Note: the PDK is modified. The flow below ran on IHP SG13G2 with a modified .lib file, in which the cells' delays, pin capacitances and power were randomly rescaled. The results are therefore not those of the original IHP SG13G2. The other PDK files (.lef, .gds, wire RC) are unchanged.

## src/rtl/pc_flag_unit_pkg.sv

```systemverilog
// Shared processor constants for the PC/flag unit: opcodes, condition codes,
// flag bit positions, run-state encoding and the branch-offset helper.
package pc_flag_unit_pkg;

  localparam logic [3:0] OP_B   = 4'b1100;
  localparam logic [3:0] OP_BR  = 4'b1101;
  localparam logic [3:0] OP_PCS = 4'b1110;
  localparam logic [3:0] OP_HLT = 4'b1111;

  localparam logic [2:0] CC_NE = 3'b000;
  localparam logic [2:0] CC_EQ = 3'b001;
  localparam logic [2:0] CC_GT = 3'b010;
  localparam logic [2:0] CC_LT = 3'b011;
  localparam logic [2:0] CC_GE = 3'b100;
  localparam logic [2:0] CC_LE = 3'b101;
  localparam logic [2:0] CC_OV = 3'b110;
  localparam logic [2:0] CC_AL = 3'b111;

  localparam int FLAG_N = 2;
  localparam int FLAG_Z = 1;
  localparam int FLAG_V = 0;

  typedef enum logic {
    ST_RUN  = 1'b0,
    ST_HALT = 1'b1
  } run_state_t;

  // imm9 is a signed word offset; convert to a byte offset
  function automatic logic [15:0] branch_offset(input logic [8:0] imm9);
    return {{6{imm9[8]}}, imm9, 1'b0};
  endfunction

endpackage

```

## src/rtl/pc_flag_unit_if.sv

```systemverilog
// Instruction-side bus between decode/ALU (master) and the PC/flag unit (slave).
interface pc_flag_unit_if;
  logic [3:0]  opcode;
  logic [2:0]  cond;
  logic [8:0]  imm9;
  logic [15:0] reg_target;
  logic [2:0]  alu_flags;
  logic [2:0]  flag_en;
  logic [15:0] pc_out;
  logic [15:0] pc_plus2;
  logic [2:0]  flags_q;
  logic        branch_taken;
  logic        halted;

  modport master (
    output opcode, cond, imm9, reg_target, alu_flags, flag_en,
    input  pc_out, pc_plus2, flags_q, branch_taken, halted
  );

  modport slave (
    input  opcode, cond, imm9, reg_target, alu_flags, flag_en,
    output pc_out, pc_plus2, flags_q, branch_taken, halted
  );
endinterface

```

## src/rtl/cla_16bit.sv

```systemverilog
// 16-bit carry-lookahead adder/subtractor built from four 4-bit lookahead groups.
module cla_16bit (
  input  logic [15:0] a,
  input  logic [15:0] b,
  input  logic        sub,
  output logic [15:0] sum
);

  logic [15:0] bx;
  logic [15:0] g;
  logic [15:0] p;
  logic [3:0]  gc;

  assign bx = b ^ {16{sub}};
  assign g  = a & bx;
  assign p  = a ^ bx;

  always_comb begin
    logic grp_g;
    logic grp_p;
    logic cc;
    sum   = '0;
    gc    = '0;
    gc[0] = sub;
    for (int k = 0; k < 4; k++) begin
      cc = gc[k];
      for (int j = 0; j < 4; j++) begin
        sum[4*k+j] = p[4*k+j] ^ cc;
        cc = g[4*k+j] | (p[4*k+j] & cc);
      end
      // group carry comes from lookahead terms, not the ripple above
      grp_g = g[4*k+3]
            | (p[4*k+3] & g[4*k+2])
            | (p[4*k+3] & p[4*k+2] & g[4*k+1])
            | (p[4*k+3] & p[4*k+2] & p[4*k+1] & g[4*k]);
      grp_p = &p[4*k +: 4];
      if (k < 3) gc[k+1] = grp_g | (grp_p & gc[k]);
    end
  end

endmodule

```

## src/rtl/pc_flag_unit_cond_eval.sv

```systemverilog
// Branch condition evaluation against the registered N/Z/V flags.
module cond_eval
  import pc_flag_unit_pkg::*;
(
  input  logic [2:0] cond,
  input  logic [2:0] flags,
  output logic       taken
);

  logic n;
  logic z;
  logic v;

  assign n = flags[FLAG_N];
  assign z = flags[FLAG_Z];
  assign v = flags[FLAG_V];

  always_comb begin
    taken = 1'b0;
    case (cond)
      CC_NE: taken = ~z;
      CC_EQ: taken = z;
      CC_GT: taken = ~z & ~n;
      CC_LT: taken = n;
      CC_GE: taken = z | (~z & ~n);
      CC_LE: taken = n | z;
      CC_OV: taken = v;
      CC_AL: taken = 1'b1;
      default: taken = 1'b0;
    endcase
  end

endmodule

```

## src/rtl/pc_flag_unit.sv

```systemverilog
// Program counter, N/Z/V flag register and sticky halt for the branch path.
//   state   | meaning
//   ST_RUN  | executing: PC advances or redirects, flags take ALU writes
//   ST_HALT | HLT retired: PC and flags frozen until reset
module pc_flag_unit
  import pc_flag_unit_pkg::*;
(
  input  logic           clk,
  input  logic           rst_n,
  pc_flag_unit_if.slave  bus
);

  run_state_t  state_q;
  run_state_t  state_d;
  logic [15:0] pc_q;
  logic [15:0] pc_d;
  logic [2:0]  flags_r;
  logic [2:0]  flags_d;
  logic [15:0] pc_inc;
  logic [15:0] b_target;
  logic        cond_true;
  logic        take;

  cla_16bit u_inc (
    .a   (pc_q),
    .b   (16'h0002),
    .sub (1'b0),
    .sum (pc_inc)
  );

  cla_16bit u_btgt (
    .a   (pc_inc),
    .b   (branch_offset(bus.imm9)),
    .sub (1'b0),
    .sum (b_target)
  );

  cond_eval u_cond (
    .cond  (bus.cond),
    .flags (flags_r),
    .taken (cond_true)
  );

  always_ff @(posedge clk) begin
    if (!rst_n) begin
      state_q <= ST_RUN;
      pc_q    <= 16'h0000;
      flags_r <= 3'b000;
    end else begin
      state_q <= state_d;
      pc_q    <= pc_d;
      flags_r <= flags_d;
    end
  end

  always_comb begin
    state_d = state_q;
    pc_d    = pc_q;
    flags_d = flags_r;
    take    = 1'b0;
    if (state_q == ST_RUN) begin
      for (int i = 0; i < 3; i++) begin
        if (bus.flag_en[i]) flags_d[i] = bus.alu_flags[i];
      end
      case (bus.opcode)
        OP_B: begin
          take = cond_true;
          pc_d = cond_true ? b_target : pc_inc;
        end
        OP_BR: begin
          take = cond_true;
          pc_d = cond_true ? bus.reg_target : pc_inc;
        end
        OP_HLT: begin
          pc_d    = pc_q;
          state_d = ST_HALT;
        end
        OP_PCS:  pc_d = pc_inc;
        default: pc_d = pc_inc;
      endcase
    end
  end

  assign bus.pc_out       = pc_q;
  assign bus.pc_plus2     = pc_inc;
  assign bus.flags_q      = flags_r;
  assign bus.branch_taken = take;
  assign bus.halted       = (state_q == ST_HALT);

endmodule

```

## src/flat_wrapper.sv

```systemverilog
// flat-port wrapper written by rule: the top's interface ports become plain ports
module pc_flag_unit_flat import pc_flag_unit_pkg::*;
  (clk, rst_n, bus_opcode, bus_cond, bus_imm9, bus_reg_target, bus_alu_flags, bus_flag_en, bus_pc_out, bus_pc_plus2, bus_flags_q, bus_branch_taken, bus_halted);
  pc_flag_unit_if bus_i ();
  input  logic clk;
  input  logic rst_n;
  input wire logic [$bits(bus_i.opcode)-1:0] bus_opcode;
  input wire logic [$bits(bus_i.cond)-1:0] bus_cond;
  input wire logic [$bits(bus_i.imm9)-1:0] bus_imm9;
  input wire logic [$bits(bus_i.reg_target)-1:0] bus_reg_target;
  input wire logic [$bits(bus_i.alu_flags)-1:0] bus_alu_flags;
  input wire logic [$bits(bus_i.flag_en)-1:0] bus_flag_en;
  output wire logic [$bits(bus_i.pc_out)-1:0] bus_pc_out;
  output wire logic [$bits(bus_i.pc_plus2)-1:0] bus_pc_plus2;
  output wire logic [$bits(bus_i.flags_q)-1:0] bus_flags_q;
  output wire logic [$bits(bus_i.branch_taken)-1:0] bus_branch_taken;
  output wire logic [$bits(bus_i.halted)-1:0] bus_halted;
  assign bus_i.opcode = bus_opcode;
  assign bus_i.cond = bus_cond;
  assign bus_i.imm9 = bus_imm9;
  assign bus_i.reg_target = bus_reg_target;
  assign bus_i.alu_flags = bus_alu_flags;
  assign bus_i.flag_en = bus_flag_en;
  assign bus_pc_out = bus_i.pc_out;
  assign bus_pc_plus2 = bus_i.pc_plus2;
  assign bus_flags_q = bus_i.flags_q;
  assign bus_branch_taken = bus_i.branch_taken;
  assign bus_halted = bus_i.halted;
  pc_flag_unit u_core (.clk(clk), .rst_n(rst_n), .bus(bus_i));
endmodule
```

## config.mk

```make
export PLATFORM = ihp-sg13g2
export DESIGN_NAME = pc_flag_unit_flat
export DESIGN_NICKNAME = d
export VERILOG_FILES = /design/src/rtl/pc_flag_unit_pkg.sv /design/src/rtl/pc_flag_unit_if.sv /design/src/rtl/cla_16bit.sv /design/src/rtl/pc_flag_unit_cond_eval.sv /design/src/rtl/pc_flag_unit.sv /design/src/flat_wrapper.sv
export SDC_FILE = /design/constraint.sdc
export NUM_CORES = 1
export LEC_CHECK = 0
export BUFFER_PORTS_ARGS = -buffer_cell sg13g2_buf_2
export CAP_MARGIN = 25
export CORE_MARGIN = 35
export CORE_UTILIZATION = 55
export CTS_CLUSTER_SIZE = 4
export DETAILED_ROUTE_END_ITERATION = 8
export LIB_FILES = /design/modified/sg13g2_stdcell_typ_1p20V_25C.lib
export PLACE_DENSITY_LB_ADDON = 0.3
export RECOVER_POWER = 50
export SYNTH_ARGS = -nofsm -noshare
export SYNTH_HDL_FRONTEND = slang
export SYNTH_SLANG_ARGS = --single-unit
```

## constraint.sdc

```tcl
create_clock -name clk -period 3.7 [get_ports clk]
set_input_delay 1.11 -clock clk [delete_from_list [all_inputs] [get_ports clk]]
set_output_delay 1.11 -clock clk [all_outputs]
set_load 0.05 [all_outputs]
```

## ihp-sg13g2_excerpts/config.mk

```make
# Some lines of ihp-sg13g2/config.mk
# The design's config.mk overrides what is set with ?=.
export DONT_USE_CELLS += \
sg13g2_lgcp_1 \
sg13g2_sighold \
sg13g2_slgcp_1 \
sg13g2_dfrbp_2
export IO_PLACER_V ?= Metal2
export IO_PLACER_H ?= Metal3
export MIN_ROUTING_LAYER    ?= Metal2
export MAX_ROUTING_LAYER    ?= Metal5
```

## ihp-sg13g2_excerpts/tech.lef

```lef
# Some lines of ihp-sg13g2/lef/sg13g2_tech.lef
LAYER Metal1
  TYPE ROUTING ;
  DIRECTION HORIZONTAL ;
  PITCH 0.42 ;
  WIDTH 0.16 ;
END Metal1
LAYER Metal2
  TYPE ROUTING ;
  DIRECTION VERTICAL ;
  PITCH 0.48 ;
  WIDTH 0.20 ;
END Metal2
LAYER Metal3
  TYPE ROUTING ;
  DIRECTION HORIZONTAL ;
  PITCH 0.42 ;
  WIDTH 0.20 ;
END Metal3
LAYER Metal4
  TYPE ROUTING ;
  DIRECTION VERTICAL ;
  PITCH 0.48 ;
  WIDTH 0.20 ;
END Metal4
LAYER Metal5
  TYPE ROUTING ;
  DIRECTION HORIZONTAL ;
  PITCH 0.42 ;
  WIDTH 0.20 ;
END Metal5
# Some lines of ihp-sg13g2/lef/sg13g2_stdcell.lef
SITE CoreSite
  CLASS CORE ;
  SIZE 0.48 BY 3.78 ;
END CoreSite
```

## ihp-sg13g2_excerpts/setRC.tcl

```tcl
# Some lines of ihp-sg13g2/setRC.tcl
# Resistance in kohm and capacitance in pF, per um of wire. Final timing uses extracted values instead.
set_layer_rc -layer Metal2 -resistance 2.53519E-03 -capacitance 1.69121E-04
set_layer_rc -layer Metal3 -resistance 1.54329E-03 -capacitance 1.82832E-04
set_layer_rc -layer Metal4 -resistance 6.31424E-04 -capacitance 1.66454E-04
set_layer_rc -layer Metal5 -resistance 6.84051E-04 -capacitance 8.57431E-05
set_wire_rc -signal -resistance 2.07259E-03 -capacitance 1.73072E-04
set_wire_rc -clock -resistance 2.48603E-03 -capacitance 1.44812E-04
```

## ihp-sg13g2_excerpts/modified/cells.lib

```liberty
/* modified .lib: these are not the original PDK's values */
/* An excerpt, not the whole library; the values are the modified ones that the flow read. Cells:
   for some kinds of gate, the type with the most instances after synthesis (run 1). It also covers
   part of the worst setup path after synthesis (run 1). Delay tables are given for some arcs of
   that path, cut to the rows and columns near its slews and loads. Of an arc's conditions, only
   those that set its delay on the path are kept. The other tables are samples, cut to their first
   index points. Everything else is left out. */
/* /design/modified/sg13g2_stdcell_typ_1p20V_25C.lib (modified) */
library (sg13g2_stdcell_typ_1p20V_25C) {
  delay_model : table_lookup;
  capacitive_load_unit (1,pf);
  leakage_power_unit : "1pW";
  time_unit : "1ns";
  voltage_unit : "1V";
  input_threshold_pct_fall : 50;
  input_threshold_pct_rise : 50;
  nom_voltage : 1.2;
  output_threshold_pct_fall : 50;
  output_threshold_pct_rise : 50;
  slew_lower_threshold_pct_fall : 20;
  slew_lower_threshold_pct_rise : 20;
  slew_upper_threshold_pct_fall : 80;
  slew_upper_threshold_pct_rise : 80;
  power_lut_template (POWER_7x7ds1) {
    variable_1 : input_transition_time;
    variable_2 : total_output_net_capacitance;
  }
  lu_table_template (TIMING_DELAY_7x7ds1) {
    variable_1 : input_net_transition;
    variable_2 : total_output_net_capacitance;
  }
  power_lut_template (passive_POWER_7x1ds1) {
    variable_1 : input_transition_time;
  }
  cell (sg13g2_a21o_1) {
    area : 12.7008;
    pin (X) {
      direction : "output";
      function : "((A1*A2)+B1)";
      max_capacitance : 0.3;
      timing () {
        related_pin : "B1";
        timing_sense : positive_unate;
        timing_type : combinational;
        when : "(A1 * !A2)";
        cell_fall (TIMING_DELAY_7x7ds1) {
          index_1 ("0.0186, 0.0966, 0.174");
          index_2 ("0.001, 0.0234, 0.039");
          values ( \
            "0.133407, 0.229034, 0.282237", \
            "0.181374, 0.277552, 0.331225", \
            "0.216314, 0.31474, 0.368699" \
          );
        }
      }
    }
    pin (A1) {
      direction : "input";
      capacitance : 0.00187513;
      rise_capacitance : 0.00186989;
      fall_capacitance : 0.00188038;
    }
    pin (A2) {
      direction : "input";
      capacitance : 0.00193706;
      rise_capacitance : 0.00196746;
      fall_capacitance : 0.00190666;
    }
    pin (B1) {
      direction : "input";
      capacitance : 0.00181582;
      rise_capacitance : 0.00186021;
      fall_capacitance : 0.00177144;
    }
  }
  cell (sg13g2_a21oi_1) {
    area : 9.072;
    cell_leakage_power : 170.571;
    pin (Y) {
      direction : "output";
      function : "!((A1*A2)+B1)";
      max_capacitance : 0.3;
    }
    pin (A1) {
      direction : "input";
      capacitance : 0.0020796;
      rise_capacitance : 0.00206028;
      fall_capacitance : 0.00209892;
    }
    pin (A2) {
      direction : "input";
      capacitance : 0.00210415;
      rise_capacitance : 0.00213612;
      fall_capacitance : 0.00207218;
    }
    pin (B1) {
      direction : "input";
      capacitance : 0.00198602;
      rise_capacitance : 0.00203467;
      fall_capacitance : 0.00193738;
    }
  }
  cell (sg13g2_and2_1) {
    area : 9.072;
    cell_leakage_power : 366.043;
    pin (X) {
      direction : "output";
      function : "(A*B)";
      max_capacitance : 0.3;
      timing () {
        related_pin : "A";
        timing_sense : positive_unate;
        timing_type : combinational;
        cell_rise (TIMING_DELAY_7x7ds1) {
          index_1 ("0.0186, 0.0966");
          index_2 ("0.001, 0.0234");
          values ( \
            "0.0808829, 0.1648", \
            "0.120154, 0.205259" \
          );
        }
      }
    }
    pin (A) {
      direction : "input";
      capacitance : 0.00172894;
      rise_capacitance : 0.00173017;
      fall_capacitance : 0.0017277;
    }
    pin (B) {
      direction : "input";
      capacitance : 0.00172456;
      rise_capacitance : 0.00176086;
      fall_capacitance : 0.00168826;
    }
  }
  cell (sg13g2_buf_1) {
    area : 7.2576;
    cell_leakage_power : 313.3;
    pin (X) {
      direction : "output";
      function : "A";
      max_capacitance : 0.3;
      timing () {
        related_pin : "A";
        timing_sense : positive_unate;
        timing_type : combinational;
        cell_rise (TIMING_DELAY_7x7ds1) {
          index_1 ("0.0966, 0.174, 0.3294");
          index_2 ("0.001, 0.0234");
          values ( \
            "0.136078, 0.244734", \
            "0.170212, 0.280078", \
            "0.217969, 0.332435" \
          );
        }
        cell_fall (TIMING_DELAY_7x7ds1) {
          index_1 ("0.0186, 0.0966, 0.174");
          index_2 ("0.001, 0.0234");
          values ( \
            "0.0864252, 0.176941", \
            "0.140189, 0.233103", \
            "0.17289, 0.268081" \
          );
        }
      }
    }
    pin (A) {
      direction : "input";
      capacitance : 0.00167491;
      rise_capacitance : 0.00169662;
      fall_capacitance : 0.0016532;
    }
  }
  cell (sg13g2_dfrbpq_1) {
    area : 48.9888;
    cell_leakage_power : 1235.45;
    pin (Q) {
      direction : "output";
      function : "IQ";
      max_capacitance : 0.3;
      timing () {
        related_pin : "CLK";
        timing_sense : non_unate;
        timing_type : rising_edge;
        cell_rise (TIMING_DELAY_7x7ds1) {
          index_1 ("0.0186, 0.0966");
          index_2 ("0.001, 0.0234");
          values ( \
            "0.24541, 0.347843", \
            "0.304396, 0.407732" \
          );
        }
      }
    }
    pin (CLK) {
      direction : "input";
      capacitance : 0.00207726;
      rise_capacitance : 0.00222701;
      fall_capacitance : 0.00190255;
      internal_power () {
        rise_power (passive_POWER_7x1ds1) {
          index_1 ("0.0186, 0.0966");
          values ( \
            "0.010384, 0.0100209" \
          );
        }
      }
    }
    pin (D) {
      direction : "input";
      capacitance : 0.00106471;
      rise_capacitance : 0.00105715;
      fall_capacitance : 0.00107229;
    }
    pin (RESET_B) {
      direction : "input";
      capacitance : 0.00381499;
      rise_capacitance : 0.00382244;
      fall_capacitance : 0.00380879;
    }
    ff (IQ,IQN) {
      clear : "RESET_B'";
      clocked_on : "CLK";
      next_state : "D";
    }
  }
  cell (sg13g2_inv_1) {
    area : 5.4432;
    cell_leakage_power : 95.7649;
    pin (Y) {
      direction : "output";
      function : "!(A)";
      max_capacitance : 0.3;
      timing () {
        related_pin : "A";
        timing_sense : negative_unate;
        timing_type : combinational;
        cell_rise (TIMING_DELAY_7x7ds1) {
          index_1 ("0.0186, 0.0966, 0.174");
          index_2 ("0.001, 0.0234, 0.039");
          values ( \
            "0.0267341, 0.110366, 0.166578", \
            "0.0517834, 0.165593, 0.224045", \
            "0.0642971, 0.209339, 0.274608" \
          );
        }
      }
    }
    pin (A) {
      direction : "input";
      capacitance : 0.00220794;
      rise_capacitance : 0.00224778;
      fall_capacitance : 0.0021681;
    }
  }
  cell (sg13g2_mux2_1) {
    area : 18.144;
    cell_leakage_power : 514.849;
    pin (X) {
      direction : "output";
      function : "(!S*A0)+(S*A1)";
      max_capacitance : 0.3;
      timing () {
        related_pin : "A0";
        timing_sense : positive_unate;
        timing_type : combinational;
        cell_rise (TIMING_DELAY_7x7ds1) {
          index_1 ("0.0186, 0.0966, 0.174");
          index_2 ("0.001, 0.0234, 0.039");
          values ( \
            "0.0909821, 0.172309, 0.223429", \
            "0.13188, 0.213591, 0.264821", \
            "0.159711, 0.24245, 0.293845" \
          );
        }
      }
    }
    pin (A0) {
      direction : "input";
      capacitance : 0.00205761;
      rise_capacitance : 0.00208903;
      fall_capacitance : 0.00202618;
    }
    pin (A1) {
      direction : "input";
      capacitance : 0.00213461;
      rise_capacitance : 0.00216591;
      fall_capacitance : 0.00210332;
    }
    pin (S) {
      direction : "input";
      capacitance : 0.00373723;
      rise_capacitance : 0.00377148;
      fall_capacitance : 0.00370298;
    }
  }
  cell (sg13g2_nand2_1) {
    area : 7.2576;
    cell_leakage_power : 167.366;
    pin (Y) {
      direction : "output";
      function : "!(A*B)";
      max_capacitance : 0.3;
      timing () {
        related_pin : "B";
        timing_sense : negative_unate;
        timing_type : combinational;
        cell_fall (TIMING_DELAY_7x7ds1) {
          index_1 ("0.0966, 0.174");
          index_2 ("0.001, 0.0234");
          values ( \
            "0.0835722, 0.231084", \
            "0.10356, 0.274903" \
          );
        }
      }
    }
    pin (A) {
      direction : "input";
      capacitance : 0.00193357;
      rise_capacitance : 0.00196152;
      fall_capacitance : 0.00190563;
    }
    pin (B) {
      direction : "input";
      capacitance : 0.00199534;
      rise_capacitance : 0.00207434;
      fall_capacitance : 0.00191633;
    }
  }
  cell (sg13g2_nor2_1) {
    area : 7.2576;
    cell_leakage_power : 195.699;
    pin (Y) {
      direction : "output";
      function : "!(A+B)";
      max_capacitance : 0.3;
      timing () {
        related_pin : "B";
        timing_sense : negative_unate;
        timing_type : combinational;
        cell_rise (TIMING_DELAY_7x7ds1) {
          index_1 ("0.0186, 0.0966, 0.174");
          index_2 ("0.039, 0.0648");
          values ( \
            "0.260557, 0.410245", \
            "0.296315, 0.44658", \
            "0.331208, 0.481401" \
          );
        }
      }
      internal_power () {
        related_pin : "B";
        rise_power (POWER_7x7ds1) {
          index_1 ("0.0186, 0.0966, 0.174");
          index_2 ("0.001, 0.0234");
          values ( \
            "0.00203968, 0.00242118", \
            "0.00196351, 0.00218989", \
            "0.00210421, 0.0021697" \
          );
        }
      }
    }
    pin (A) {
      direction : "input";
      capacitance : 0.00237173;
      rise_capacitance : 0.0023495;
      fall_capacitance : 0.00239396;
    }
    pin (B) {
      direction : "input";
      capacitance : 0.00227687;
      rise_capacitance : 0.00233436;
      fall_capacitance : 0.00221937;
    }
  }
  cell (sg13g2_o21ai_1) {
    area : 9.072;
    cell_leakage_power : 363.457;
    pin (Y) {
      direction : "output";
      function : "!((A1+A2)*B1)";
      max_capacitance : 0.3;
      timing () {
        related_pin : "B1";
        timing_sense : negative_unate;
        timing_type : combinational;
        when : "(!A1 * A2)";
        cell_fall (TIMING_DELAY_7x7ds1) {
          index_1 ("0.0966, 0.174, 0.3294");
          index_2 ("0.001, 0.0234");
          values ( \
            "0.0472132, 0.151713", \
            "0.057368, 0.182765", \
            "0.0703602, 0.23065" \
          );
        }
      }
      internal_power () {
        related_pin : "B1";
        rise_power (POWER_7x7ds1) {
          index_1 ("0.0186, 0.0966, 0.174");
          index_2 ("0.001, 0.0234, 0.039");
          values ( \
            "0.00126008, 0.0016422, 0.00163653", \
            "0.00114597, 0.00146658, 0.00149558", \
            "0.00125629, 0.00135895, 0.00146041" \
          );
        }
      }
    }
    pin (A1) {
      direction : "input";
      capacitance : 0.00219151;
      rise_capacitance : 0.00225172;
      fall_capacitance : 0.0021313;
    }
    pin (A2) {
      direction : "input";
      capacitance : 0.00217139;
      rise_capacitance : 0.0022929;
      fall_capacitance : 0.00204988;
    }
    pin (B1) {
      direction : "input";
      capacitance : 0.00208626;
      rise_capacitance : 0.00214475;
      fall_capacitance : 0.00202777;
    }
  }
  cell (sg13g2_or3_1) {
    area : 12.7008;
    cell_leakage_power : 229.215;
    pin (X) {
      direction : "output";
      function : "(A+B+C)";
      max_capacitance : 0.3;
      timing () {
        related_pin : "A";
        timing_sense : positive_unate;
        timing_type : combinational;
        cell_rise (TIMING_DELAY_7x7ds1) {
          index_1 ("0.0186, 0.0966");
          index_2 ("0.001, 0.0234");
          values ( \
            "0.0936068, 0.191686", \
            "0.152891, 0.251542" \
          );
        }
      }
    }
    pin (A) {
      direction : "input";
      capacitance : 0.00210133;
      rise_capacitance : 0.0021099;
      fall_capacitance : 0.00209276;
    }
    pin (B) {
      direction : "input";
      capacitance : 0.00204738;
      rise_capacitance : 0.00207715;
      fall_capacitance : 0.00201761;
    }
    pin (C) {
      direction : "input";
      capacitance : 0.00194649;
      rise_capacitance : 0.00202451;
      fall_capacitance : 0.00186849;
    }
  }
  cell (sg13g2_tiehi) {
    area : 7.2576;
    cell_leakage_power : 102.777;
    pin (L_HI) {
      direction : "output";
      function : "1";
    }
  }
  cell (sg13g2_xnor2_1) {
    area : 14.5152;
    cell_leakage_power : 549.243;
    pin (Y) {
      direction : "output";
      function : "!(A^B)";
      max_capacitance : 0.3;
      timing () {
        related_pin : "A";
        timing_sense : non_unate;
        timing_type : combinational;
        cell_rise (TIMING_DELAY_7x7ds1) {
          index_1 ("0.0186, 0.0966, 0.174");
          index_2 ("0.001, 0.0234, 0.039");
          values ( \
            "0.0815942, 0.279622, 0.414521", \
            "0.122907, 0.327875, 0.463319", \
            "0.148571, 0.369551, 0.506165" \
          );
        }
      }
    }
    pin (A) {
      direction : "input";
      capacitance : 0.0047223;
      rise_capacitance : 0.00475018;
      fall_capacitance : 0.00469442;
    }
    pin (B) {
      direction : "input";
      capacitance : 0.00427418;
      rise_capacitance : 0.00429207;
      fall_capacitance : 0.00425629;
    }
  }
}
```

(results with the modified .lib)
**Word-level counts from Yosys, hierarchy flattened**

Cells that the tools add are included.
W data, S select, Z words.

- Equal/unequal tests: 12
- Muxes and demuxes: 8
- Bitwise gates (word level): 103
- Reductions and logical operators: 12

Operators with widths:

| cell | count |
|---|---|
| $pmux W16 S3 | 1 |
| $and A1 B1 Y1 | 43 |
| $mux W16 | 2 |
| $xor A1 B1 Y1 | 29 |
| $or A1 B1 Y1 | 24 |
| $reduce_and A4 Y1 | 4 |
| $xor A16 B16 Y16 | 1 |
| $and A15 B15 Y15 | 1 |
| $eq A3 B3 Y1 const B | 4 |
| $eq A4 B4 Y1 const B | 3 |
| $pmux W1 S8 | 1 |
| $reduce_and A2 Y1 | 4 |
| $eq A3 B2 Y1 const B | 2 |
| $not A1 Y1 | 5 |
| $reduce_and A5 Y1 | 1 |
| $mux W1 | 4 |
| $ne A2 B1 Y1 const B | 2 |
| $eq A3 B1 Y1 const B | 1 |
| $logic_not A3 Y1 | 1 |
| $reduce_bool A2 Y1 | 1 |
| $reduce_or A2 Y1 | 1 |

- Register bits: 20
- Output and inout bits: 37
- Word-level logic and storage cells: 141

**Longest topological paths before layout**

Gate-level depths: netlist (run 1).

- Word-level depth: 26
- Mapped depth: 12

**By module**

From an unflattened synthesis (run 1), not the netlist that was laid out.

- Cells, all modules: 499
- Area, all modules: 6228.6 um^2

Modules (own cells, without submodules):

| module | times used | cells an instance | area an instance (um^2) | sequential area each (um^2) |
|---|---|---|---|---|
| cla_16bit | 2 | 189 | 1954.0 | 0.0 |
| pc_flag_unit | 1 | 110 | 2222.6 | 979.8 |
| cond_eval | 1 | 11 | 97.9 | 0.0 |

**Worst setup path after synthesis (run 1)**

No wires, ideal clock.

- Path kind: in2out
- From: input bus_cond[2]
- To: output bus_branch_taken
- Arrival: 2734 ps
- Data required time: 2590 ps
- Path slack: -144 ps
- Stages: 9
- Path through: nand2b_1 > o21ai_1 > a21o_1 > a221oi_1 > buf_1 > nand2_1 > buf_1 > buf_1 > nor2_1

- Longest elaborated chain between the ends: 4
- Elaborated cells on any way between the ends: 11
- Those cells by class: 7 x eq/ne; 3 x mux; 1 x reduce/logical

Ends and longest elaborated chain:

| item | line | text |
|---|---|---|
| from (decl) | flat_wrapper.sv:8 | `input wire logic [$bits(bus_i.cond)-1:0] bus_cond;` |
| $eq A3 B3 Y1, or another cell as far along | pc_flag_unit_cond_eval.sv:20 | `case (cond)` |
| $pmux W1 S8 * | pc_flag_unit_cond_eval.sv:20 |  |
| $mux W1 * | pc_flag_unit.sv:65 | `case (bus.opcode)` |
| $mux W1 * | pc_flag_unit.sv:61 | `if (state_q == ST_RUN) begin` |
| to (decl) | flat_wrapper.sv:16 | `output wire logic [$bits(bus_i.branch_taken)-1:0] bus_branch_taken;` |

Mark *: on every way between the ends. The rest lies on a longest branch, timed or not.

**Worst setup path after layout (run 1)**

Ends and elaborated chain as after synthesis.

**The excerpt's cells in the synthesized netlist (run 1)**

Instances and area:

| cell type | count | total area (um^2) |
|---|---|---|
| nor2_1 | 39 | 283.0 |
| o21ai_1 | 35 | 317.5 |
| nand2_1 | 34 | 246.8 |
| inv_1 | 27 | 147.0 |
| a21oi_1 | 26 | 235.9 |
| buf_1 | 24 | 174.2 |
| dfrbpq_1 | 20 | 979.8 |
| mux2_1 | 15 | 272.2 |
| xnor2_1 | 15 | 217.7 |
| and2_1 | 10 | 90.7 |
| a21o_1 | 5 | 63.5 |
| or3_1 | 4 | 50.8 |
| tiehi | 1 | 7.3 |
| types not in the excerpt (16) | 115 | 1289.5 |
| all cells | 370 | 4375.8 |

**Cell delays on the worst setup path before layout (run 1)**

No wires, ideal clock.

- Path kind: in2out
- Input arrival: 1.1100 ns

Arc by arc:

| cell type | pins | edge in and out | input slew (ns) | load (pF) | arc delay (ns) | arrival at the output (ns) |
|---|---|---|---|---|---|---|
| nand2b_1 | A_N to Y | rise to rise | 0.0000 | 0.0045 | 0.0760 | 1.1860 |
| o21ai_1 | B1 to Y | rise to fall | 0.1101 | 0.0018 | 0.0527 | 1.2387 |
| a21o_1 | B1 to X | fall to fall | 0.0658 | 0.0020 | 0.1669 | 1.4056 |
| a221oi_1 | A2 to Y | fall to rise | 0.0439 | 0.0017 | 0.1993 | 1.6049 |
| buf_1 | A to X | rise to rise | 0.1387 | 0.0182 | 0.2384 | 1.8432 |
| nand2_1 | B to Y | rise to fall | 0.1388 | 0.0016 | 0.0992 | 1.9424 |
| buf_1 | A to X | fall to fall | 0.0516 | 0.0204 | 0.1883 | 2.1307 |
| buf_1 | A to X | fall to fall | 0.1168 | 0.0209 | 0.2318 | 2.3624 |
| nor2_1 | B to Y | fall to rise | 0.1208 | 0.0500 | 0.3713 | 2.7337 |

- Arrival: 2.7337 ns
- Data required time: 2.5900 ns
- Path slack: -0.1437 ns

(results with the modified .lib)
==> impl.org, run 1 <==
** Run status
- Outcome :: finished clean

** Worst setup path
- CP Data Arrival Time :: 2350 ps
- CP Launch Type :: input pin
- Kind of end point of the critical path :: output pin
- Critical setup path kind :: input pin to output pin
- Crit Path Max Fanout :: 5
- Worst EP required :: 2590 ps

** Floorplan
- Row generation in the floorplan step produced 22 rows.
- For this design the top-level I/O count stands at 77.
- Horizontal die dimension :: 159 microns
- The die covers 25300 sq um.
- Core Footprint :: 7380 sq um
- The die is 159 microns tall.
- Tapcell Cnt :: 0
- Effective utilization at floorplan :: 59.3%

** Detailed routing
- DRC violation count after routing :: 0
- Summing over every cut layer, the via total after detailed routing is 2946.
- Wires add up to 12400 microns.
- Dividing the detail-routed via count by the number of cells gives 6.25.
- Average wire length per cell after detail routing :: 26.3 microns
- Initial DRT Pass Iterations :: 5
- In this run the remaining antenna-violating nets after routing total 0.
- Initial DRC count :: 297

** Clock network
- Cell at the root of the clock tree :: sg13g2_buf_4
- Clock-pin slew of the registers on the worst-case setup and hold paths :: 60 ps
- In this run, post-CTS repair resized a total of 0 instances.
- For this design, the CTS-stage hold fixing added 0 buffers.
- Post-CTS timing repair inserted 0 buffers for setup.
- The number of clock buffers added by TritonCTS is 5.
- Counting along the longest clock path gives a buffer depth of 2.
- Clock tree from TritonCTS :: built
- Clock insertion delay at the later pin of the skew report :: 320 ps
- The H-tree was split into 2 levels.
- The clock drives 20 sinks.

** STA
- The clock arrives with 15.5 ps of skew.
- Final count of negative-setup-slack endpoints :: 0
- Setup repair after global routing left no endpoint under its margin.
- In this run the tightest slew margin relative to its limit is 82.4%.
- Number of hold violations in the final report :: 0
- Worst Max-Slew Pin Slew :: 442 ps
- Derived from the worst setup path, the maximum achievable clock frequency is 0.289 GHz.
- The clock period could shrink to 3460 ps.
- The final critical path takes up 93.6% of the cycle.
- Final slew viol count :: 0
- Hold timing on the final database bottoms out at a slack of 508 ps.
- The number of max-fanout violations in the final report was 0.

** Global routing
- In the global route stage, overall resource usage came out at 6.39%.
- Largest net degree at the start of global routing :: 9
- Grt total ovfl :: 0
- Global-route wire length before repair :: 19100 microns
- Number of global-route vias before repair :: 2832
- Number of antenna violations at the first check in global routing :: 0

** Synth
- Summing the areas of all compound-gate instances in the mapped netlist gives 20.6% of the synthesized area.
- After synthesis the cells add up to 4380 sq um.
- Multiplexer cells account for 6.22% of the synthesized area.
- Area leader, netlist :: sg13g2_dfrbpq_1
- Main synth FF type :: sg13g2_dfrbpq_1
- Of the total synthesized cell area, the portion taken by XOR and XNOR cells is 7.30%.
- For this run, the register share of the synthesized area comes to 22.4%.
- The synthesized netlist devotes 34.7% of its cell area to simple gates.
- Fraction of synthesized cell area taken by the top area cell type :: 22.4%
- Combinational family with the most area after synthesis :: simple AND/OR/NAND/NOR gates
- Count of synthesis-stage warnings from yosys :: 1
- Averaged over all synthesized cells, the footprint is 11.8 sq um.
- Synthesis produced 370 cells.
- Number of different library cells in the post-synthesis netlist :: 29
- Area contributors post-synth :: sg13g2_dfrbpq_1 22%, sg13g2_o21ai_1 7.3%, sg13g2_nor2_1 6.5%
- Synthesis-stage register bit count :: 20

** Place
- In this run, placement finished with an instance count of 466.
- During placement, the flow inserted port buffers numbering 76.
- Placer congestion estimate :: 0.559
- Once detailed placement completed, the half-perimeter wirelength came to 10300 microns.
- The placed instances occupy a cell area of 5180 sq um.

** Power
- Pwr/cell area :: 117 nW/um^2
- Worst vdd ir :: 0.00116 V
- The design draws 0.000609 W.
- Combinational cells account for 34.7% of the total power.
- Clock network fraction of total power :: 15.5%
- Of the total power, the share spent switching nets is 32.3%.
- The analysis attributes to cell leakage a power of 303 nW.
- The analysis attributes to net switching a power of 0.000197 W.
- Sequential cells burn 49.8% of the power.
- Cell internal power was estimated by the tool at 0.000412 W.

** Final layout
- Summing all non-filler instances in the final layout gives an area of 5210 sq um.
- Share of layout cells above drive strength 1 :: 12.7%
- After the last flow step, the layout net total stands at 513.
- Area added between synthesis and finish :: 19.1%
- Antenna diode count :: 0
- Count of placed standard cells in the final layout, fillers left out :: 471

** Flow run
- Max-Cap Viols :: 0

** Hold path
- Classification of the worst-slack hold path :: register to register
kinds of logic after synthesis:
group	after synthesis
simple gates	169
compound gates	89
buf+inv	54
xor+xnor	22
flops	20
mux	15
other cells	1
final cells by class:
type	instances	area, sq um
Inverter	27	147
Timing Repair Buffer	104	851
Multi-Input combinational cell	295	3020
Sequential cell	20	980
Clock buffer	5	72.6
Fill cell	442	2170
Tie cell	20	145
synth_stat cells (all sizes together), types with 14 or more instances:
master / n
a21oi: 26
inv: 27
nand2: 34
dfrbpq: 20
mux2: 15
nor2: 39
buf: 27
o21ai: 35
nand3: 16
a22oi: 14
xnor2: 15
state kept, by name, indices dropped and copies added (netlist names):
name and cells:
u_core.bus.halted 1, u_core.bus.flags_q 3, u_core.bus.pc_out 16
layout by cell type, fill, tap and decap left out, types with 7 or more instances in the layout:
master           count
sg13g2_a21oi_1      26
sg13g2_a221oi_1      9
sg13g2_a22oi_1      14
sg13g2_and2_1       10
sg13g2_and3_1        9
sg13g2_buf_1        51
sg13g2_buf_2        53
sg13g2_dfrbpq_1     20
sg13g2_inv_1        27
sg13g2_mux2_1       15
sg13g2_nand2_1      34
sg13g2_nand2b_1      9
sg13g2_nand3_1      16
sg13g2_nand4_1       9
sg13g2_nor2_1       38
sg13g2_nor3_1       12
sg13g2_nor4_1       11
sg13g2_o21ai_1      35
sg13g2_tiehi        20
sg13g2_xnor2_1      15
sg13g2_xor2_1        7
power by group through the flow:
stage                      Clock, W  Sequential, W  Combinational, W
after floorplan                   0       0.000330          0.000124
after global placement            0       0.000308          0.000210
after detailed placement          0       0.000309          0.000214
after CTS                 0.0000969       0.000304          0.000215
after global routing       0.000105       0.000305          0.000233
final                     0.0000947       0.000303          0.000211
layer usage:
metal,GRT usage [%],vias up,routed length (microns)
Metal5,0,-,0
Metal4,0.238,0,668
Metal3,10.6,116,5800
Metal2,15.2,1338,5940
Metal1,-,1492,-
per-stage QoR:
stage                     worst slack (ps)  util [%]  setup TNS [ps]
final                                  238      70.6               0
after global routing                  2.60      70.6               0
after CTS                              274      71.2               0
after detailed placement             -10.5      70.2           -10.5
after global placement                 168      70.2               0
after floorplan                       18.1         -               0
final timing paths:
path                                             end  slack, ps  cells after the start                               from
setup / recovery                    bus_branch_taken        240                      8                        bus_cond[2]
hold / removal     u_core.bus.pc_out[0]$_SDFFE_PN0P_        510                      2  u_core.bus.pc_out[0]$_SDFFE_PN0P_
setup reg to reg  u_core.bus.pc_out[14]$_SDFFE_PN0P_        530                     10  u_core.bus.pc_out[3]$_SDFFE_PN0P_
hold reg to reg    u_core.bus.pc_out[0]$_SDFFE_PN0P_        510                      2  u_core.bus.pc_out[0]$_SDFFE_PN0P_
worst max-delay path, stage by stage:
cell and delay [ps]:
sg13g2_buf_1 140, sg13g2_nand2b_1 150, sg13g2_o21ai_1 50, sg13g2_a21o_1 160, sg13g2_a221oi_1 250, sg13g2_nand2_1 160
sg13g2_nor2_2 70, sg13g2_buf_2 250
Power figures use the tool's default switching activity.
==> inputs of run 2 (changes only) <==
--- a/config.mk
+++ b/config.mk
@@ -14,6 +14,7 @@
 export LIB_FILES = /design/modified/sg13g2_stdcell_typ_1p20V_25C.lib
 export PLACE_DENSITY_LB_ADDON = 0.3
 export RECOVER_POWER = 50
+export REMOVE_ABC_BUFFERS = 1
 export SYNTH_ARGS = -nofsm -noshare
 export SYNTH_HDL_FRONTEND = slang
 export SYNTH_SLANG_ARGS = --single-unit
(results with the modified .lib)
==> impl.org, run 2 (synthesis results as in run 1) <==
** Run status
- The flow ran to the end, and the final reports show no timing, DRC or antenna violations.

** Floorplan
- The die covers 25300 sq um.
- The die is 159 microns wide.
- Tapcell Cnt :: 0
- Effective utilization at floorplan :: 59.3%
- The floorplan step defined a core boundary enclosing 7380 sq um.
- During I/O placement, the number of pins put on the boundary was 77.
- The die is 159 microns tall.
- Floorplan row count :: 22

** Global routing
- Global routing finished with a remaining overflow of 0.
- The first global-routing pass estimated 18500 microns of wire.
- The number of global-route vias before repair was 2830.
- For this run, the total global-route usage over all layers was measured as 6.18%.
- Largest net degree at the start of global routing :: 9
- The initial antenna violation count came to 0.

** Worst setup path
- Of all nets on the critical path, the largest fanout is 5.
- At the worst endpoint, the required time is 2590 ps.
- Critical setup path kind :: input pin to output pin
- Kind of end point of the critical path :: output pin
- CP Data Arrival Time :: 2370 ps
- CP Launch Type :: input pin

** STA
- Final count of negative-setup-slack endpoints :: 0
- Final slew viol count :: 0
- Worst Max-Slew Pin Slew :: 450 ps
- Share of the clock period used by the worst path :: 94.1%
- Number of hold violations in the final report :: 0
- Setup repair after global routing missed its margin :: no
- Max-fanout violation count :: 0
- Slew headroom :: 82.1%
- Post-route minimum period :: 3480 ps
- On the final layout, the worst hold slack is 479 ps.
- Static timing analysis puts the maximum clock frequency at 0.287 GHz.
- Clock skew after layout :: 4.57 ps

** Clock network
- Counting along the longest clock path gives a buffer depth of 2.
- The H-tree was split into 2 levels.
- For the worst-skew pair, the clock arrives at the later sink with an insertion delay of 320 ps.
- In this run the clock root is driven by a sg13g2_buf_4.
- In this run, post-CTS repair resized a total of 0 instances.
- Clock-pin slew of the registers on the worst-case setup and hold paths :: 60 ps
- Clock tree from TritonCTS :: built
- TritonCTS buffer count :: 5
- Number of clock sinks seen by CTS :: 20

** Power
- The analysis attributes to net switching a power of 0.000197 W.
- Per report_power, the clock group accounts for 15.1% of the total.
- Fraction of power spent switching nets :: 32.3%
- For this design the ratio of total power to cell area is 117 nW/um^2.
- Portion of total power attributed to sequential cells :: 49.9%
- Worst vdd ir :: 0.00175 V
- Combinational logic burns 35.1% of the power.
- Summed over all cells, the static leakage comes to 314 nW.
- The internal portion of the total power is 0.000413 W.

** Detailed routing
- Dividing the detail-routed via count by the number of cells gives 6.24.
- Across all layers, the routed design uses 2965 vias.
- In this run the remaining antenna-violating nets after routing total 0.
- Average wire length per cell after detail routing :: 26.0 microns
- The first routing iteration left 295 violations.
- For this run, design rule violations remaining after detail routing come to 0.
- Initial DRT Pass Iterations :: 5
- For this block, the routed nets add up to 12400 microns of wire.

** Final layout
- The register with the most flip-flops in the layout has 16 of them.
- Count of placed standard cells in the final layout, fillers left out :: 475
- Most common cell after layout, fill and taps aside :: sg13g2_buf_1
- Share of layout cells above drive strength 1 :: 12.4%
- The number of antenna diodes in the final layout is 0.
- Highest-count cells in the layout ignoring fill and taps :: 55 x sg13g2_buf_1, 53 x sg13g2_buf_2, 39 x sg13g2_nor2_1
- At the end of the flow the core is filled with cells to 70.9%.
- From synthesis to final layout, the design area changed by 19.7%.
- Net count, final :: 517

** Place
- PortBufs :: 76
- Placer congestion estimate :: 0.565
- DPL Wire Length :: 10400 microns
- After detailed placement, the design holds a cell count of 465.

** Hold path
- The path class of the tightest hold or removal check is register to register.

** Flow run
- Max-Cap Viols :: 0
[run 2: through the flow]
step / setup TNS, ps / cell area, sq um / setup slack (ps) / power, W
CTS: 0 / 5250 / 190 / 0.000612
global placement: 0 / 5170 / 232 / 0.000518
finish: 0 / 5240 / 219 / 0.000610
detailed placement: 0 / 5170 / 71.2 / 0.000523
global route: 0 / 5240 / 24.6 / 0.000642
floorplan: -224 / 4280 / -224 / 0.000444
[run 2: power groups by stage]
stage	logic, W	registers [W]	clock network [W]
global route	0.000233	0.000306	0.000103
detailed placement	0.000214	0.000309	0
CTS	0.000214	0.000304	0.0000939
global placement	0.000209	0.000309	0
floorplan	0.000109	0.000335	0
finish	0.000214	0.000304	0.0000921
[run 2: final timing paths]
check / from / endpoint / slack [ps] / cells past startpoint
min reg2reg: u_core.bus.pc_out[0]$_SDFFE_PN0P_ / u_core.bus.pc_out[0]$_SDFFE_PN0P_ / 480 / 2
max: bus_cond[2] / bus_branch_taken / 220 / 8
max reg2reg: u_core.bus.pc_out[3]$_SDFFE_PN0P_ / u_core.bus.pc_out[14]$_SDFFE_PN0P_ / 550 / 10
min: u_core.bus.pc_out[0]$_SDFFE_PN0P_ / u_core.bus.pc_out[0]$_SDFFE_PN0P_ / 480 / 2
[run 2: area by class of cell]
cell class | count | area [sq um]
flip-flops and latches | 20 | 980
tie cells | 20 | 145
clock buffers | 5 | 72.6
inverters | 27 | 147
multi-input cells | 295 | 3010
fillers | 413 | 2150
repair buffers | 108 | 880
[run 2: per-layer routing]
layer / up-vias / wire [microns] / track usage [%]
Metal5: - / 48 / 0
Metal3: 111 / 5940 / 10.9
Metal1: 1502 / - / -
Metal4: 4 / 464 / 0.0340
Metal2: 1348 / 5910 / 14.0
[run 2: worst max-delay path, cell delays in order]
cell and delay (ps):
sg13g2_buf_1 140, sg13g2_nand2b_1 140, sg13g2_o21ai_1 40, sg13g2_a21o_1 170, sg13g2_a221oi_1 280, sg13g2_nand2_1 150, sg13g2_nor2_1 70, sg13g2_buf_2 260
[run 2: what timing repair did]
action | in CTS | in global routing
hold buffers | 0 | 0
setup buffers | 0 | 5
setup endpoints to repair | 0 | 1
==> inputs of run 3 (changes only) <==
==> constraint.sdc (replaced) <==
create_clock -name clk -period 3.3 [get_ports clk]
set_input_delay 0.99 -clock clk [delete_from_list [all_inputs] [get_ports clk]]
set_output_delay 0.99 -clock clk [all_outputs]
set_load 0.05 [all_outputs]
(results with the modified .lib)
==> impl.org, run 3 (synthesis results as in run 1) <==
** Clock network
- Buffers inserted to repair hold after CTS numbered 0.
- After clock tree synthesis, the clock-pin slew on the worst setup and hold paths is 70 ps.
- Cell at the root of the clock tree :: sg13g2_buf_4
- Clock insertion delay at the later pin of the skew report :: 320 ps
- Number of levels the H-tree was split into :: 2
- TritonCTS built the clock tree.
- Counting the buffers created by CTS gives 5.
- The clock passes through at most 2 buffers.
- Number of clock sinks seen by CTS :: 20

** STA
- Achievable Freq :: 0.308 GHz
- After layout, the worst path uses 98.3% of the clock period.
- Clock skew after layout :: 2.23 ps
- Worst Max-Slew Pin Slew :: 439 ps
- Number of hold violations in the final report :: 0
- TNS Setup :: 0 ps
- Counting I/O delays and the setup requirement, the final critical path takes 3240 ps.
- Max-fanout violation count :: 0
- Setup repair after global routing could not meet its margin everywhere.
- Final slew viol count :: 0
- Slew headroom :: 82.5%
- Setup violations remaining at the end of the flow were counted as 0.

** Run status
- Outcome :: finished clean

** Final layout
- 0 antenna diodes ended up in the layout.
- Highest-count cells in the layout ignoring fill and taps :: 68 x sg13g2_buf_2, 45 x sg13g2_buf_1, 39 x sg13g2_nor2_1
- After the last flow step, the layout net total stands at 531.
- Of the cells placed in the final design, the portion with a size suffix greater than 1 is 17.8%.
- Number of fillers in the final layout :: 391
- Total area of sequential cells :: 980 sq um
- Largest register FFs :: 16
- Multi-input logic area :: 3030 sq um
- Most common cell after layout, fill and taps aside :: sg13g2_buf_2
- From synthesis to final layout, the design area changed by 27.1%.

** Global routing
- The number of global-route vias before repair was 2916.
- Grt total ovfl :: 0
- Total routing resource utilization after global routing :: 6.30%
- Number of antenna violations at the first check in global routing :: 0
- Entering global routing, the biggest net connects 9 pins.
- The first global-routing pass estimated 19000 microns of wire.

** Detailed routing
- Summing over every cut layer, the via total after detailed routing is 3055.
- Final WL :: 13000 microns
- DRC violation count after routing :: 0
- Dividing the detail-routed wire length by the instance count gives 26.6 microns.
- Initial DRC count :: 322
- The first detailed-routing pass ran for 4 iterations.
- Vias per std cell :: 6.25
- Antenna Violating Nets Remaining :: 0

** Floorplan
- The die is 159 microns tall.
- Horizontal die dimension :: 159 microns
- Tapcell Cnt :: 0
- Number of top-level pins :: 77
- The initial utilization of the core area, before any placement, comes to 59.3%.
- Die Area :: 25300 sq um
- Core Footprint :: 7380 sq um
- The floorplan has 22 rows.

** Worst setup path
- In this design, the largest share of critical-path delay is due to compound AO/OA/AOI/OAI gates.
- Critical setup path kind :: input pin to output pin
- The worst setup path is captured at an output pin.
- Together, buffers and inverters on the worst path number 2.
- The largest individual stage delay along the critical path comes from the cell sg13g2_a221oi_1.
- CP Launch Type :: input pin
- CP Data Arrival Time :: 2250 ps
- Data on the critical path is required at its endpoint by 2310 ps.
- The signal on the critical path passes through buf_2 > nand2b_1 > o21ai_1 > a21o_1 > a221oi_1 > nand2_1 > nor2_1 > buf_8.
- Max stage delay on crit path :: 300 ps
- Along the worst path, the maximum fanout reaches 5.

** Place
- The congestion estimate from routability-driven global placement came to 0.565.
- In this run the tool buffered the top-level ports with 76 buffer cells.
- DPL Wire Length :: 10500 microns

** Power
- IR analysis of the VDD net gives a maximum drop of 0.00147 V.
- Pleak :: 300 nW
- Dividing total power by cell area gives a power density of 128 nW/um^2.
- The design draws 0.000709 W.

** Hold path
- The path class of the tightest hold or removal check is register to register.

** Flow run
- Max-Cap Viols :: 0
-- run 3: cell count changes in the layout (fill, tap and decap cells not counted), moves of 2 or more --
cell / previous run / this run
sg13g2_a21oi_2: 0 / 2
sg13g2_a21oi_1: 26 / 24
sg13g2_buf_1: 55 / 45
sg13g2_buf_8: 0 / 5
sg13g2_buf_16: 0 / 2
sg13g2_buf_4: 5 / 7
sg13g2_buf_2: 53 / 68
-- run 3: final timing paths --
kind,start,to,slack [ps],cells after the start
worst max register to register,u_core.bus.pc_out[3]$_SDFFE_PN0P_,u_core.bus.pc_out[15]$_SDFFE_PN0P_,130,11
worst min register to register,u_core.bus.pc_out[0]$_SDFFE_PN0P_,u_core.bus.pc_out[0]$_SDFFE_PN0P_,490,2
worst max-delay path,bus_cond[2],bus_branch_taken,60,8
worst min-delay path,u_core.bus.pc_out[0]$_SDFFE_PN0P_,u_core.bus.pc_out[0]$_SDFFE_PN0P_,490,2
-- run 3: timing repair --
item / in CTS / in global routing
gates resized for setup: 0 / 19
setup buffers: 0 / 7
setup endpoints to repair: 0 / 10
-- run 3: layer usage --
metal	wire length, microns	GRT usage, %	vias to the layer above
Metal5	11	0	-
Metal4	502	0.0509	2
Metal1	-	-	1531
Metal2	6300	14.2	1402
Metal3	6180	11.2	120
-- run 3: layout make-up --
| class | count | share of cell area [%] |
|---|---|---|
| timing repair buffer | 122 | 21.2 |
| multi-input combinational | 295 | 54.6 |
| tie | 20 | 2.61 |
| inverter | 27 | 2.68 |
| sequential | 20 | 17.6 |
| clock buffer | 5 | 1.31 |
-- run 3: power breakdown --
part           internal [W]  total (W)  switching [W]
sequential         0.000327   0.000340      0.0000127
combinational     0.0000995   0.000263       0.000164
clock             0.0000543   0.000106      0.0000520
-- run 3: worst min-delay path: cells and delay by family, from the launching register on --
kind	cells	cell delay [ps]
compound gates	2	110
flops	1	320
-- run 3: per-stage QoR --
stage	instance area, sq um	std cells	utilization [%]	setup slack [ps]	hold WS, ps
floorplan	4280	362	-	-384	649
global route	5560	489	75.3	-193	538
detailed placement	5260	477	71.2	-136	470
CTS	5330	482	72.2	2.52	501
finish	5560	489	75.3	57.2	486
global placement	5260	477	71.2	6.22	447
